### config.mk
export PLATFORM = asap7
export DESIGN_NAME = sseg_scan_driver
export DESIGN_NICKNAME = d
export VERILOG_FILES = /design/src/rtl/sseg_pkg.sv /design/src/rtl/scan_counter.sv /design/src/rtl/sseg_scan_driver.sv
export SDC_FILE = /design/constraint.sdc
export NUM_CORES = 1
export LEC_CHECK = 0
export BUFFER_PORTS_ARGS = -buffer_cell BUFx2_ASAP7_75t_R
export CORE_MARGIN = 1
export CORE_UTILIZATION = 53
export CORNER = BC
export CTS_CLUSTER_SIZE = 10
export DETAILED_ROUTE_END_ITERATION = 6
export GPL_ROUTABILITY_DRIVEN = 0
export GPL_TIMING_DRIVEN = 0
export HOLD_SLACK_MARGIN = 10.0
export MAX_ROUTING_LAYER = M5
export PLACE_DENSITY = 0.86
export SETUP_SLACK_MARGIN = 5.0
export SLEW_MARGIN = 20
export SYNTH_ARGS = -nofsm -noshare
export SYNTH_HDL_FRONTEND = slang
export SYNTH_HIERARCHICAL = 1
export SYNTH_MINIMUM_KEEP_SIZE = 0
export SYNTH_SLANG_ARGS = --single-unit
export TNS_END_PERCENT = 50
### constraint.sdc
# times in ps, capacitances in fF
create_clock -name clk -period 340 [get_ports clk]
set_clock_uncertainty 10 [all_clocks]
set_input_delay 51 -clock clk [delete_from_list [all_inputs] [get_ports clk]]
set_output_delay 51 -clock clk [all_outputs]
set_load 5 [all_outputs]
### src/rtl/sseg_pkg.sv
// rtl/sseg_pkg.sv - shared constants and helpers for the seven-segment scan driver
package sseg_pkg;

    localparam logic [7:0] SEG_OFF = 8'hFF;
    localparam logic [3:0] AN_OFF  = 4'hF;

    typedef enum logic [1:0] {
        DUTY_FULL    = 2'd0,
        DUTY_HALF    = 2'd1,
        DUTY_QUARTER = 2'd2,
        DUTY_EIGHTH  = 2'd3
    } duty_e;

    function automatic logic [3:0] an_select(input logic [1:0] dig);
        return ~(4'b0001 << dig);
    endfunction

endpackage

### src/rtl/scan_counter.sv
// rtl/scan_counter.sv - free-running N-bit refresh counter with wrap flag
module scan_counter #(
    parameter int N = 18
) (
    input  logic         clk,
    input  logic         rst,
    output logic [N-1:0] q,
    output logic         wrap
);

    logic [N-1:0] q_q;
    logic [N-1:0] q_d;

    always_comb begin
        q_d = q_q + N'(1);
    end

    always_ff @(posedge clk or posedge rst) begin
        if (rst) begin
            q_q <= '0;
        end else begin
            q_q <= q_d;
        end
    end

    assign q    = q_q;
    assign wrap = &q_q;

endmodule

### src/rtl/sseg_scan_driver.sv
// rtl/sseg_scan_driver.sv - 4-digit multiplexed display driver with frame-synchronous updates
module sseg_scan_driver
    import sseg_pkg::*;
#(
    parameter int N     = 18,
    parameter int GUARD = 4
) (
    input  logic       clk,
    input  logic       reset,
    input  logic [7:0] in3,
    input  logic [7:0] in2,
    input  logic [7:0] in1,
    input  logic [7:0] in0,
    input  logic       load,
    input  logic [3:0] blank,
    input  logic [1:0] duty,
    output logic [3:0] an,
    output logic [7:0] sseg,
    output logic       busy,
    output logic       frame_tick
);

    localparam logic [N-2:0] SLOT = (N-1)'(1) << (N-2);

    logic [N-1:0] q;
    logic         wrap;

    logic [31:0]  stg_pat_q, stg_pat_d;
    logic [31:0]  act_pat_q, act_pat_d;
    duty_e        stg_duty_q, stg_duty_d;
    duty_e        act_duty_q, act_duty_d;
    logic         busy_q, busy_d;
    logic [3:0]   an_q, an_d;
    logic [7:0]   sseg_q, sseg_d;
    logic         tick_q, tick_d;

    logic [1:0]   dig;
    logic [N-3:0] pos;
    logic [N-2:0] limit;
    logic         lit;

    scan_counter #(.N(N)) u_scan_counter (
        .clk  (clk),
        .rst  (reset),
        .q    (q),
        .wrap (wrap)
    );

    always_comb begin
        stg_pat_d  = stg_pat_q;
        stg_duty_d = stg_duty_q;
        act_pat_d  = act_pat_q;
        act_duty_d = act_duty_q;
        busy_d     = busy_q;

        // Promotion reads the old staging, so a load on the wrap cycle waits a frame.
        if (wrap && busy_q) begin
            act_pat_d  = stg_pat_q;
            act_duty_d = stg_duty_q;
            busy_d     = 1'b0;
        end
        if (load) begin
            stg_pat_d  = {in3, in2, in1, in0};
            stg_duty_d = duty_e'(duty);
            busy_d     = 1'b1;
        end

        dig   = q[N-1:N-2];
        pos   = q[N-3:0];
        limit = SLOT >> act_duty_q;
        lit   = ({1'b0, pos} >= (N-1)'(GUARD)) && ({1'b0, pos} < limit) && !blank[dig];

        an_d   = lit ? an_select(dig) : AN_OFF;
        sseg_d = lit ? act_pat_q[{dig, 3'b000} +: 8] : SEG_OFF;
        tick_d = wrap;
    end

    always_ff @(posedge clk or posedge reset) begin
        if (reset) begin
            stg_pat_q  <= {4{SEG_OFF}};
            act_pat_q  <= {4{SEG_OFF}};
            stg_duty_q <= DUTY_FULL;
            act_duty_q <= DUTY_FULL;
            busy_q     <= 1'b0;
            an_q       <= AN_OFF;
            sseg_q     <= SEG_OFF;
            tick_q     <= 1'b0;
        end else begin
            stg_pat_q  <= stg_pat_d;
            act_pat_q  <= act_pat_d;
            stg_duty_q <= stg_duty_d;
            act_duty_q <= act_duty_d;
            busy_q     <= busy_d;
            an_q       <= an_d;
            sseg_q     <= sseg_d;
            tick_q     <= tick_d;
        end
    end

    assign an         = an_q;
    assign sseg       = sseg_q;
    assign busy       = busy_q;
    assign frame_tick = tick_q;

endmodule
Word-level counts from Yosys, hierarchy flattened
Cells that the tools add are included.
{"block": "totals", "register_bits": 100, "out_inout_bits": 14, "wordCells": 29}
{"block": "op_classes", "muxes": 6, "n_reduce_logical": 6, "n_bitwise": 1, "n_lt_le_gt_ge": 3, "addsub": 1, "shift": 3}
{"operator": "variable part select 32 x 6 -> 8 bit", "count": 1}
{"operator": "adder 18 x 1 -> 18 bit (second input constant)", "count": 1}
{"operator": "AND reduction 18 bit", "count": 1}
{"operator": "< comparator 16 x 17 -> 1 bit", "count": 1}
{"operator": ">> shifter 17 x 2 -> 17 bit (first input constant)", "count": 1}
{"operator": ">= comparator 16 x 3 -> 1 bit (second input constant)", "count": 1}
{"operator": "2-to-1 mux 8 bit", "count": 1}
{"operator": "2-to-1 mux 4 bit", "count": 1}
{"operator": "NOT 4 bit", "count": 1}
{"operator": "left shift 1 x 2 -> 4 bit (first input constant)", "count": 1}
{"operator": "logical AND 1 bit", "count": 3}
{"operator": "< comparator 2 x 3 -> 1 bit (second input constant)", "count": 1}
{"operator": "2-to-1 mux 1 bit", "count": 3}
{"operator": "binary-select mux 1 bit (select 2 bit)", "count": 1}
{"operator": "nonzero test 2 bit", "count": 1}
{"operator": "logical NOT 1 bit", "count": 1}

Longest topological paths before layout
Gate-level depths: netlist (run 1).
{"block": "logic_depth", "ltp_word": 5, "mapped_depth": 8, "ltp_nobuf": 6}

Cells and area by module
Netlist (run 1), hierarchy kept.
{"module": "sseg_scan_driver", "seq_area_each_um2": 31.085, "n_inst": 1, "area_per_inst_um2": 55.608, "cells_per_inst": 334}
{"module": "scan_counter", "seq_area_each_um2": 6.823, "n_inst": 1, "area_per_inst_um2": 12.262, "cells_per_inst": 75}

Worst setup path before layout (run 1)
Ideal clock, no wire load.
{"block": "synth_timing", "path_kind": "register -> register", "start": "register u_scan_counter.q_q[0] (netlist: u_scan_counter/q[0])", "end": "register act_duty_q[0]", "n_path_buf": 2, "setup_slack_ps": 65.2, "t_arrival_ps": 249.6, "t_required_ps": 314.8, "synth_period_minus_slack_ps": 274.8, "path_stages_with_launch": 9, "cell_sequence": "DFFASRHQNx1 > OR4x2 > OR3x2 > OR3x2 > NOR2x1 > BUFx2 > NAND2x1 > BUFx2 > AOI21x1"}
{"block": "synth_between", "elab_chain_cells": 2}
{"element": "from (decl)", "line": "scan_counter.sv:11", "text": "logic [N-1:0] q_q;"}
{"element": "from (signal assigned)", "line": "scan_counter.sv:22", "text": "q_q <= q_d;"}
{"element": "AND reduction 18 bit", "line": "scan_counter.sv:27", "text": "assign wrap = &q_q;"}
{"element": "via tick_d", "line": "sseg_scan_driver.sv:35", "text": "logic tick_q, tick_d;"}
{"element": "logical AND 1 bit", "line": "sseg_scan_driver.sv:57", "text": "if (wrap && busy_q) begin"}
{"element": "to (signal assigned)", "line": "sseg_scan_driver.sv:92", "text": "act_duty_q <= act_duty_d;"}
{"element": "to (decl)", "line": "sseg_scan_driver.sv:31", "text": "duty_e act_duty_q, act_duty_d;"}
The timed path passes the listed nets, and every way through them passes these cells.
A chain may end at the register's enable or synchronous reset.

Worst setup path in the final report (run 1)
{"block": "layout_timing", "start": "register u_scan_counter.q_q[0] (netlist: u_scan_counter/q[0])", "end": "register act_pat_q[9]"}
{"block": "layout_between", "elab_chain_cells": 2}
{"element": "AND reduction 18 bit", "line": "scan_counter.sv:27"}
{"element": "via tick_d", "line": "sseg_scan_driver.sv:35"}
{"element": "logical AND 1 bit", "line": "sseg_scan_driver.sv:57"}
{"element": "to (signal assigned)", "line": "sseg_scan_driver.sv:81", "text": "act_pat_q <= {4{SEG_OFF}};"}
{"element": "to (signal assigned)", "line": "sseg_scan_driver.sv:90", "text": "act_pat_q <= act_pat_d;"}
{"element": "to (decl)", "line": "sseg_scan_driver.sv:29", "text": "logic [31:0] act_pat_q, act_pat_d;"}
The timed path passes the listed nets, and every way through them passes these cells.

==> results of run 1 <==
worst min path at each step:
stage,from,to,depth (start not counted)
after floorplan,busy,busy,1
after global placement,busy,busy,1
after detailed placement,act_pat_q[14],act_pat_q[14],1
after CTS,in3[7],stg_pat_q[31],3
after global routing,in0[3],stg_pat_q[3],3
final,in3[3],stg_pat_q[27],3
cell type report:
cell class,instances,share of cell area [%]
multi-input cells,243,31.4
inverters,40,2.13
flip-flops and latches,100,45.5
repair buffers,92,8.64
clock buffers,11,1.47
plain buffers,24,2.38
tie cells,100,5.25
clock inverters,4,0.455
well taps,82,2.87
sequential cells by signal, summed over array words and instances, names as in the netlist:
| register | flops |
|---|---|
| stg_pat_q | 32 |
| sseg | 8 |
| u_scan_counter/q | 18 |
| frame_tick | 1 |
| busy | 1 |
| act_pat_q | 32 |
| stg_duty_q | 2 |
| an | 4 |
| act_duty_q | 2 |
worst max-delay path, delay by kind of cell (launching register included):
family	cells	cell delay, ps
and+or+nand+nor	5	146
buffers and inverters	2	61
AOI/OAI and AO/OA	1	13
DFF	1	55
synth_stat cells:
cell type    number
AND2x2           21
AND3x1           38
AO211x2           8
AO21x1            9
AOI21x1          35
BUFx2            20
BUFx3             1
BUFx6f            3
DFFASRHQNx1     100
INVx1            40
NAND2x1          42
NAND2x2           7
NOR2x1            2
OA211x2          10
OA21x2           34
OA222x2           1
OAI21x1           5
OR2x2             2
OR2x4             1
OR3x1             3
OR3x2             2
OR3x4             2
OR4x1             5
OR4x2             2
OR5x1             2
TIEHIx1           2
XNOR2x1           4
XNOR2x2           7
XOR2x2            1
metal layers:
metal  global-route usage (%)  part of all wire, %  vias to the layer above
M1                          -                    -                     1646
M2                       18.8                   37                     2339
M3                       16.6                   51                      245
M4                       3.27                  9.6                       28
M5                       2.11                  2.2                        0
M6                          -                    0                        0
M7                          -                    0                        -
power groups by stage:
stage | clock, mW | combinational [mW] | sequential (mW)
after floorplan | 0 | 0.0553 | 0.340
after global placement | 0 | 0.0713 | 0.341
after detailed placement | 0 | 0.0757 | 0.341
after CTS | 0.245 | 0.0846 | 0.331
after global routing | 0.258 | 0.0900 | 0.332
final | 0.241 | 0.0853 | 0.331
stage by stage:
stage	util [%]	instance area [um^2]	hold slack [ps]	instances	setup WS, ps
final	66.7	83.4	13.6	696	32.8
after detailed placement	63.4	79.2	29.2	645	38.8
after CTS	66.7	83.3	12.4	695	35.2
after global routing	66.7	83.4	10.2	696	25.0
after global placement	62.8	78.5	28.2	643	43.3
after floorplan	-	72.2	27.1	507	65.2
cell families after synthesis:
kind of cell / share of synthesized area, %
and+or+nand+nor: 17.7
AOI/OAI and AO/OA: 17.9
xor gates and xnor gates: 2.92
buffers and inverters: 5.50
other: 0.129
DFF: 55.9
==> results.toml, run 1 <==
[placed_design]
hpwl_um = 876
io_buffer_count = 54

[setup_path]
rrSetupSlack_ps = 33
crit_path_end_kind = "register"
cp_data_required_time_ps = 365
crit_chain = "OR4x2 > OR3x2 > OR3x2 > NOR2x1 > BUFx2 > NAND2x1 > BUFx2 > AOI21x1"
arrival_ps = 332
setup.worst_path.class = "reg2reg"
crit_end = "act_pat_q[9]"
crit_start = "u_scan_counter/q[0]"
path_max_fanout = 10
critPathSlowestCell = "DFFASRHQNx1"
ff2ff_path_depth = 8
regToRegStartpoint = "u_scan_counter/q[0]"
rr_endpoint = "act_pat_q[9]"
slowest_delay_ps = 55
worstSetupStartpointType = "register"

[floorplanning]
die_w_um = 13.3
dieArea_um2 = 177
initial_core_util_pct = 54.3
die_h_um = 13.3
rows = 41
coreArea_um2 = 125
num_io_pins = 55

[flow_run]
cap_violations = 0

[routing]
drt_first_pass_iters = 3
vias = 4258
drc_errors = 0
drt_wl_total_mm = 1.12
drtIter0Drc = 85
wl_m3_um = 573
vias_per_cell = 6.12
postRouteAntennaNets = 0
wl_m2_um = 410
m4_length_um = 107
avgRoutedWirePerCell_um = 1.60

[power_and_ir_drop]
intPower_mw = 0.456
p_sw_share_pct = 30.7
clkPwrFrac_pct = 36.7
seq_power_share_pct = 50.3
combPwrFrac_pct = 13.0
p_per_area_nw_per_um2 = 7890
p_leak_nw = 40.5
power.switching_mw = 0.202
vdd_drop_max_uv = 5190
p_total_mw = 0.658

[yosys]
avgSynthCellArea_um2 = 0.166
synth_area_leaders = "DFFASRHQNx1 (56%), AOI21x1 (6.0%), NAND2x1 (5.4%), OA21x2 (5.1%), AND3x1 (4.9%)"
synth_cell_types = 29
synth-seq-cells = 100
syn_inst = 409
synth.largest_area_cell = "DFFASRHQNx1"
yosysWarnings = 33
synth_top_area_share_pct = 55.9
synth_area_um2 = 67.9
ys_seq_area_share_pct = 55.9

[grt]
grt_usage_pct = 10.8
grt-ovfl-total = 0
grt_pass1_vias = 4132
grt_pass1_wl_mm = 1.91
grt_max_degree = 35

[clocking]
cts_hold_buf = 35
ctsResizeCount = 0
cts_tree = "built"
cts_setup_buffers = 0
clk_pin_slew_ps = 22
clock_latency_ps = 51
cts_root_buffer = "BUFx4"
cts-htree-levels = 3
cts_buffer_depth = 2
cts_inserted_buffers = 9
clock-sinks = 100

[hold_path]
worstHoldPathType = "in2reg"

[sta]
grt_setup_unrepaired = "no"
setup_tns_ps = 0
fmax_ghz = 3.26
finalHoldViolCount = 0
setup-violations-final = 0
slew_viol_final = 0
period_share_pct = 90.3
layout_min_cycle_time_ps = 307
worst_slew_pin_slew_ps = 105
slew_headroom_pct = 67.3

[final_layout]
seqCellArea_um2 = 37.9
fillers = 608
fin_nets = 651
final_cell_mix = "BUFx2 (111), DFFASRHQNx1 (100), TIEHIx1 (100)"
final_layout_size_suffix_gt1_share_pct = 37.5
multi_input_area_um2 = 26.1
num_antenna_cells = 0
syn2layout_area_growth_pct = 22.9
final_common_cell = "BUFx2"

[outcome]
status = "finished clean"
Power figures use the tool's default switching activity.
==> run 2, diff against run 1 <==
--- a/config.mk
+++ b/config.mk
@@ -7,7 +7,7 @@
 export LEC_CHECK = 0
 export BUFFER_PORTS_ARGS = -buffer_cell BUFx2_ASAP7_75t_R
 export CORE_MARGIN = 1
-export CORE_UTILIZATION = 53
+export CORE_UTILIZATION = 30
 export CORNER = BC
 export CTS_CLUSTER_SIZE = 10
 export DETAILED_ROUTE_END_ITERATION = 6
@@ -15,7 +15,7 @@
 export GPL_TIMING_DRIVEN = 0
 export HOLD_SLACK_MARGIN = 10.0
 export MAX_ROUTING_LAYER = M5
-export PLACE_DENSITY = 0.86
+export PLACE_DENSITY = 0.59
 export SETUP_SLACK_MARGIN = 5.0
 export SLEW_MARGIN = 20
 export SYNTH_ARGS = -nofsm -noshare
==> run 2 against run 1 <==
- fmax is essentially flat
- utilization shrank 29 points
- clock-buffer cell count grew 1
- register-to-register slack is essentially flat
- die area grew 64%
- cell area grew 1.6%
- critical path type unchanged
- critical endpoint is now act_pat_q[10]
==> results.toml, run 2 (synthesis results as in run 1) <==
[outcome]
status = "finished clean"

[sta]
period_share_pct = 90.4
slew_viol_final = 0
worst_slew_pin_slew_ps = 109
fmax_ghz = 3.25
slew_headroom_pct = 65.8
layout_min_cycle_time_ps = 307
finalHoldViolCount = 0
setup-violations-final = 0
grt_setup_unrepaired = "no"
setup_tns_ps = 0

[setup_path]
cp_data_required_time_ps = 365
worstSetupStartpointType = "register"
arrival_ps = 333
setup.worst_path.class = "reg2reg"
crit_path_end_kind = "register"
path_max_fanout = 10

[final_layout]
final_layout_size_suffix_gt1_share_pct = 37.8
syn2layout_area_growth_pct = 24.8
final_common_cell = "BUFx2"
final_cell_mix = "BUFx2 (112), DFFASRHQNx1 (100), TIEHIx1 (100)"
layoutNonFillerInstCount = 727
multi_input_area_um2 = 26.1
fin_nets = 653
num_antenna_cells = 0
seqCellArea_um2 = 37.9
fillers = 1063

[clocking]
cts_hold_buf = 36
cts_buffer_depth = 2
cts_setup_buffers = 0
ctsResizeCount = 0
cts_tree = "built"
clk_pin_slew_ps = 22
cts-htree-levels = 3
clock_latency_ps = 49
cts_root_buffer = "BUFx4"
cts_inserted_buffers = 9
clock-sinks = 100

[power_and_ir_drop]
p_leak_nw = 41.0
vdd_drop_max_uv = 3530
p_per_area_nw_per_um2 = 8220

[routing]
drc_errors = 0
vias = 4256
drt_first_pass_iters = 2
postRouteAntennaNets = 0
drt_wl_total_mm = 1.22
vias_per_cell = 5.85
avgRoutedWirePerCell_um = 1.67
drtIter0Drc = 98

[grt]
grt_pass1_wl_mm = 2.00
groute.layer.m2.usage_pct = 12.9
grt_usage_pct = 7.03
grt_use_m3_pct = 10.4
gr-max-usage-layer = "M2"
grt_max_degree = 40
grt-ovfl-total = 0
grtUsagem4_pct = 1.63
grt_pass1_vias = 4109

[flow_run]
cap_violations = 0

[floorplanning]
initial_core_util_pct = 30.4
die_w_um = 17.0
num_io_pins = 55
dieArea_um2 = 290
die_h_um = 17.0
coreArea_um2 = 223
rows = 55

[hold_path]
worstHoldPathType = "in2reg"

[placed_design]
dp.cells = 673
io_buffer_count = 54
hpwl_um = 954
==> run 2: changes by cell type in the layout (fill, tap and decap cells not counted) <==
cell,delta
INVx3,+3
INVx5,-1
BUFx2,+1
BUFx12,+2
INVx4,-2
==> run 2: report_power, final <==
group          internal, mW  total [mW]  switching (mW)
combinational        0.0402      0.0855          0.0453
clock                 0.130       0.280           0.150
sequential            0.320       0.331          0.0111
==> run 2: routing by layer <==
metal	vias to the layer above	routed length, um
M7	-	0
M6	0	0
M1	1652	-
M3	152	589
M4	30	70
M2	2422	519
M5	0	36
==> run 2: worst paths after layout <==
| check | start | endpoint | slack (ps) | depth (start not counted) |
|---|---|---|---|---|
| max reg2reg | u_scan_counter/q[0] | act_pat_q[10] | 33 | 8 |
| min reg2reg | busy | busy | 28 | 1 |
| min | in1[6] | stg_pat_q[14] | 15 | 3 |
| max in group asynchronous | reset | act_pat_q[10] | 209 | 5 |
| min in group asynchronous | reset | an[3] | 21 | 4 |
| max | u_scan_counter/q[0] | act_pat_q[10] | 33 | 8 |
==> run 2: area by class of cell <==
type	instances	share of cell area, %
Buffer	24	2.34
Multi-Input combinational cell	243	30.9
Sequential cell	100	44.8
Clock inverter	4	0.379
Clock buffer	12	1.91
Timing Repair Buffer	94	8.68
Tie cell	100	5.17
Inverter	40	2.10
Tap cell	110	3.79
==> run 2: per-stage QoR <==
step | hold slack (ps) | total power [mW] | instance area (um^2) | util (%) | setup WS, ps
floorplan | 27.1 | 0.395 | 72.2 | - | 65.2
global placement | 28.2 | 0.414 | 79.3 | 35.6 | 38.5
detailed placement | 28.4 | 0.418 | 80.0 | 35.9 | 37.0
CTS | 12.7 | 0.701 | 84.5 | 37.9 | 32.4
global route | 10.3 | 0.718 | 84.7 | 38.0 | 19.7
finish | 14.7 | 0.696 | 84.7 | 38.0 | 32.6
==> run 2: worst max-delay path, cell delays in order, from the launching register on <==
cell and delay [ps]:
DFFASRHQNx1 56, OR4x2 42, OR3x2 35, OR3x2 32, NOR2x1 13, BUFx2 25
NAND2x1 25, BUFx2 37, AOI21x1 13
==> run 3, diff against run 2 <==
--- a/config.mk
+++ b/config.mk
@@ -6,8 +6,10 @@
 export NUM_CORES = 1
 export LEC_CHECK = 0
 export BUFFER_PORTS_ARGS = -buffer_cell BUFx2_ASAP7_75t_R
+export CELL_PAD_IN_SITES_DETAIL_PLACEMENT = 1
+export CELL_PAD_IN_SITES_GLOBAL_PLACEMENT = 2
 export CORE_MARGIN = 1
-export CORE_UTILIZATION = 30
+export CORE_UTILIZATION = 38
 export CORNER = BC
 export CTS_CLUSTER_SIZE = 10
 export DETAILED_ROUTE_END_ITERATION = 6
@@ -15,7 +17,7 @@
 export GPL_TIMING_DRIVEN = 0
 export HOLD_SLACK_MARGIN = 10.0
 export MAX_ROUTING_LAYER = M5
-export PLACE_DENSITY = 0.59
+export PLACE_DENSITY = 0.87
 export SETUP_SLACK_MARGIN = 5.0
 export SLEW_MARGIN = 20
 export SYNTH_ARGS = -nofsm -noshare
==> run 3 against run 2 <==
- wire length up 2.7%
- combinational power down 0.6%
- hold slack worse by 0.49 ps
- sequential share of layout area up 0.49 points
- fmax down 0.93%
- non-clock buffer count down 3
- largest cell class unchanged
==> results.toml, run 3 (synthesis results as in run 1) <==
[outcome]
status = "finished clean"

[sta]
fmax_ghz = 3.22
whs_ps = 14.2
worst_slew_pin_slew_ps = 109
finalHoldViolCount = 0
period_share_pct = 91.3
layout_min_cycle_time_ps = 310
slew_viol_final = 0
setup-violations-final = 0
setup_tns_ps = 0
slew_headroom_pct = 66.0
grt_setup_unrepaired = "no"

[final_layout]
final_cell_mix = "BUFx2 (110), DFFASRHQNx1 (100), TIEHIx1 (100)"
final_layout_size_suffix_gt1_share_pct = 37.4
num_antenna_cells = 0
final_cell_area_um2 = 83.8
fin_nets = 650
final_common_cell = "BUFx2"
syn2layout_area_growth_pct = 23.4

[clocking]
cts_root_buffer = "BUFx4"
cts_inserted_buffers = 9
cts_tree = "built"
cts_setup_buffers = 0
ctsResizeCount = 0
clk_pin_slew_ps = 21
clock_latency_ps = 50
cts_buffer_depth = 2
cts_hold_buf = 35
clock-sinks = 100
cts-htree-levels = 3

[setup_path]
setup.worst_path.class = "reg2reg"
worstSetupStartpointType = "register"
path_max_fanout = 10
crit_path_end_kind = "register"
cp_data_required_time_ps = 365
arrival_ps = 335

[power_and_ir_drop]
seq_power_share_pct = 50.3
clkPwrFrac_pct = 36.8
combPwrFrac_pct = 12.9
p_leak_nw = 40.4
intPower_mw = 0.459
p_sw_share_pct = 30.3
vdd_drop_max_uv = 2100
power.switching_mw = 0.200
p_per_area_nw_per_um2 = 7860

[floorplanning]
die_h_um = 15.4
num_io_pins = 55
rows = 49
initial_core_util_pct = 38.5
die_w_um = 15.4
coreArea_um2 = 176
dieArea_um2 = 236

[routing]
drtIter0Drc = 79
avgRoutedWirePerCell_um = 1.76
postRouteAntennaNets = 0
drt_first_pass_iters = 3
drt_wl_total_mm = 1.25
vias = 4273
vias_per_cell = 6.01
drc_errors = 0

[placed_design]
hpwl_um = 974
io_buffer_count = 54
dpl-instance-area_um2 = 79.6

[grt]
grt_pass1_vias = 4280
grt-ovfl-total = 0
grt_pass1_wl_mm = 2.10
grt_max_degree = 31
grt_usage_pct = 9.19

[flow_run]
cap_violations = 0

[hold_path]
worstHoldPathType = "in2reg"
[run 3: worst paths after layout]
path / from / to / slack, ps / depth (start not counted)
max reg2reg: u_scan_counter/q[0] / act_pat_q[7] / 30 / 8
max in group asynchronous: reset / act_pat_q[2] / 198 / 5
min: in0[5] / stg_pat_q[5] / 14 / 3
min reg2reg: busy / busy / 28 / 1
min in group asynchronous: reset / frame_tick / 23 / 3
max: u_scan_counter/q[0] / act_pat_q[7] / 30 / 8
[run 3: layer usage]
metal | GRT usage, % | wire [um] | up-vias | share of wire (%)
M7 | - | 0 | - | 0
M6 | - | 0 | 0 | 0
M5 | 2.30 | 37 | 0 | 3.0
M4 | 2.13 | 88 | 32 | 7.1
M3 | 13.9 | 623 | 177 | 50
M2 | 16.4 | 498 | 2420 | 40
M1 | - | - | 1644 | -
[run 3: critical path, cell delays in order (launching register included)]
cell and delay, ps:
DFFASRHQNx1 56, OR4x2 43, OR3x2 36, OR3x2 32, NOR2x1 12, BUFx2 25
NAND2x1 25, BUFx2 36, AOI21x1 14
[run 3: cell type report]
type	instances	area (um^2)
sequential	100	37.9
tap	98	2.86
clock buffer	12	1.34
inverter	40	1.78
fill	1123	92.7
multi-input combinational	243	26.1
buffer	24	1.98
timing repair buffer	91	7.13
clock inverter	3	0.248
tie	100	4.37
[run 3: through the flow]
stage          worst slack (ps)  total power [mW]  util (%)  instances
2_1_floorplan              65.2             0.395         -        507
6_report                   29.7             0.659      47.5        711
3_5_place_dp               35.7             0.418      45.1        661
3_3_place_gp               40.9             0.413      44.7        659
5_1_grt                    21.4             0.683      47.5        711
4_1_cts                    31.4             0.664      47.5        711
[run 3: power by group through the flow]
stage	logic, mW	registers [mW]	clock network, mW
after CTS	0.0854	0.332	0.247
after global placement	0.0720	0.341	0
after floorplan	0.0553	0.340	0
after global routing	0.0905	0.332	0.260
final	0.0850	0.331	0.242
after detailed placement	0.0764	0.341	0
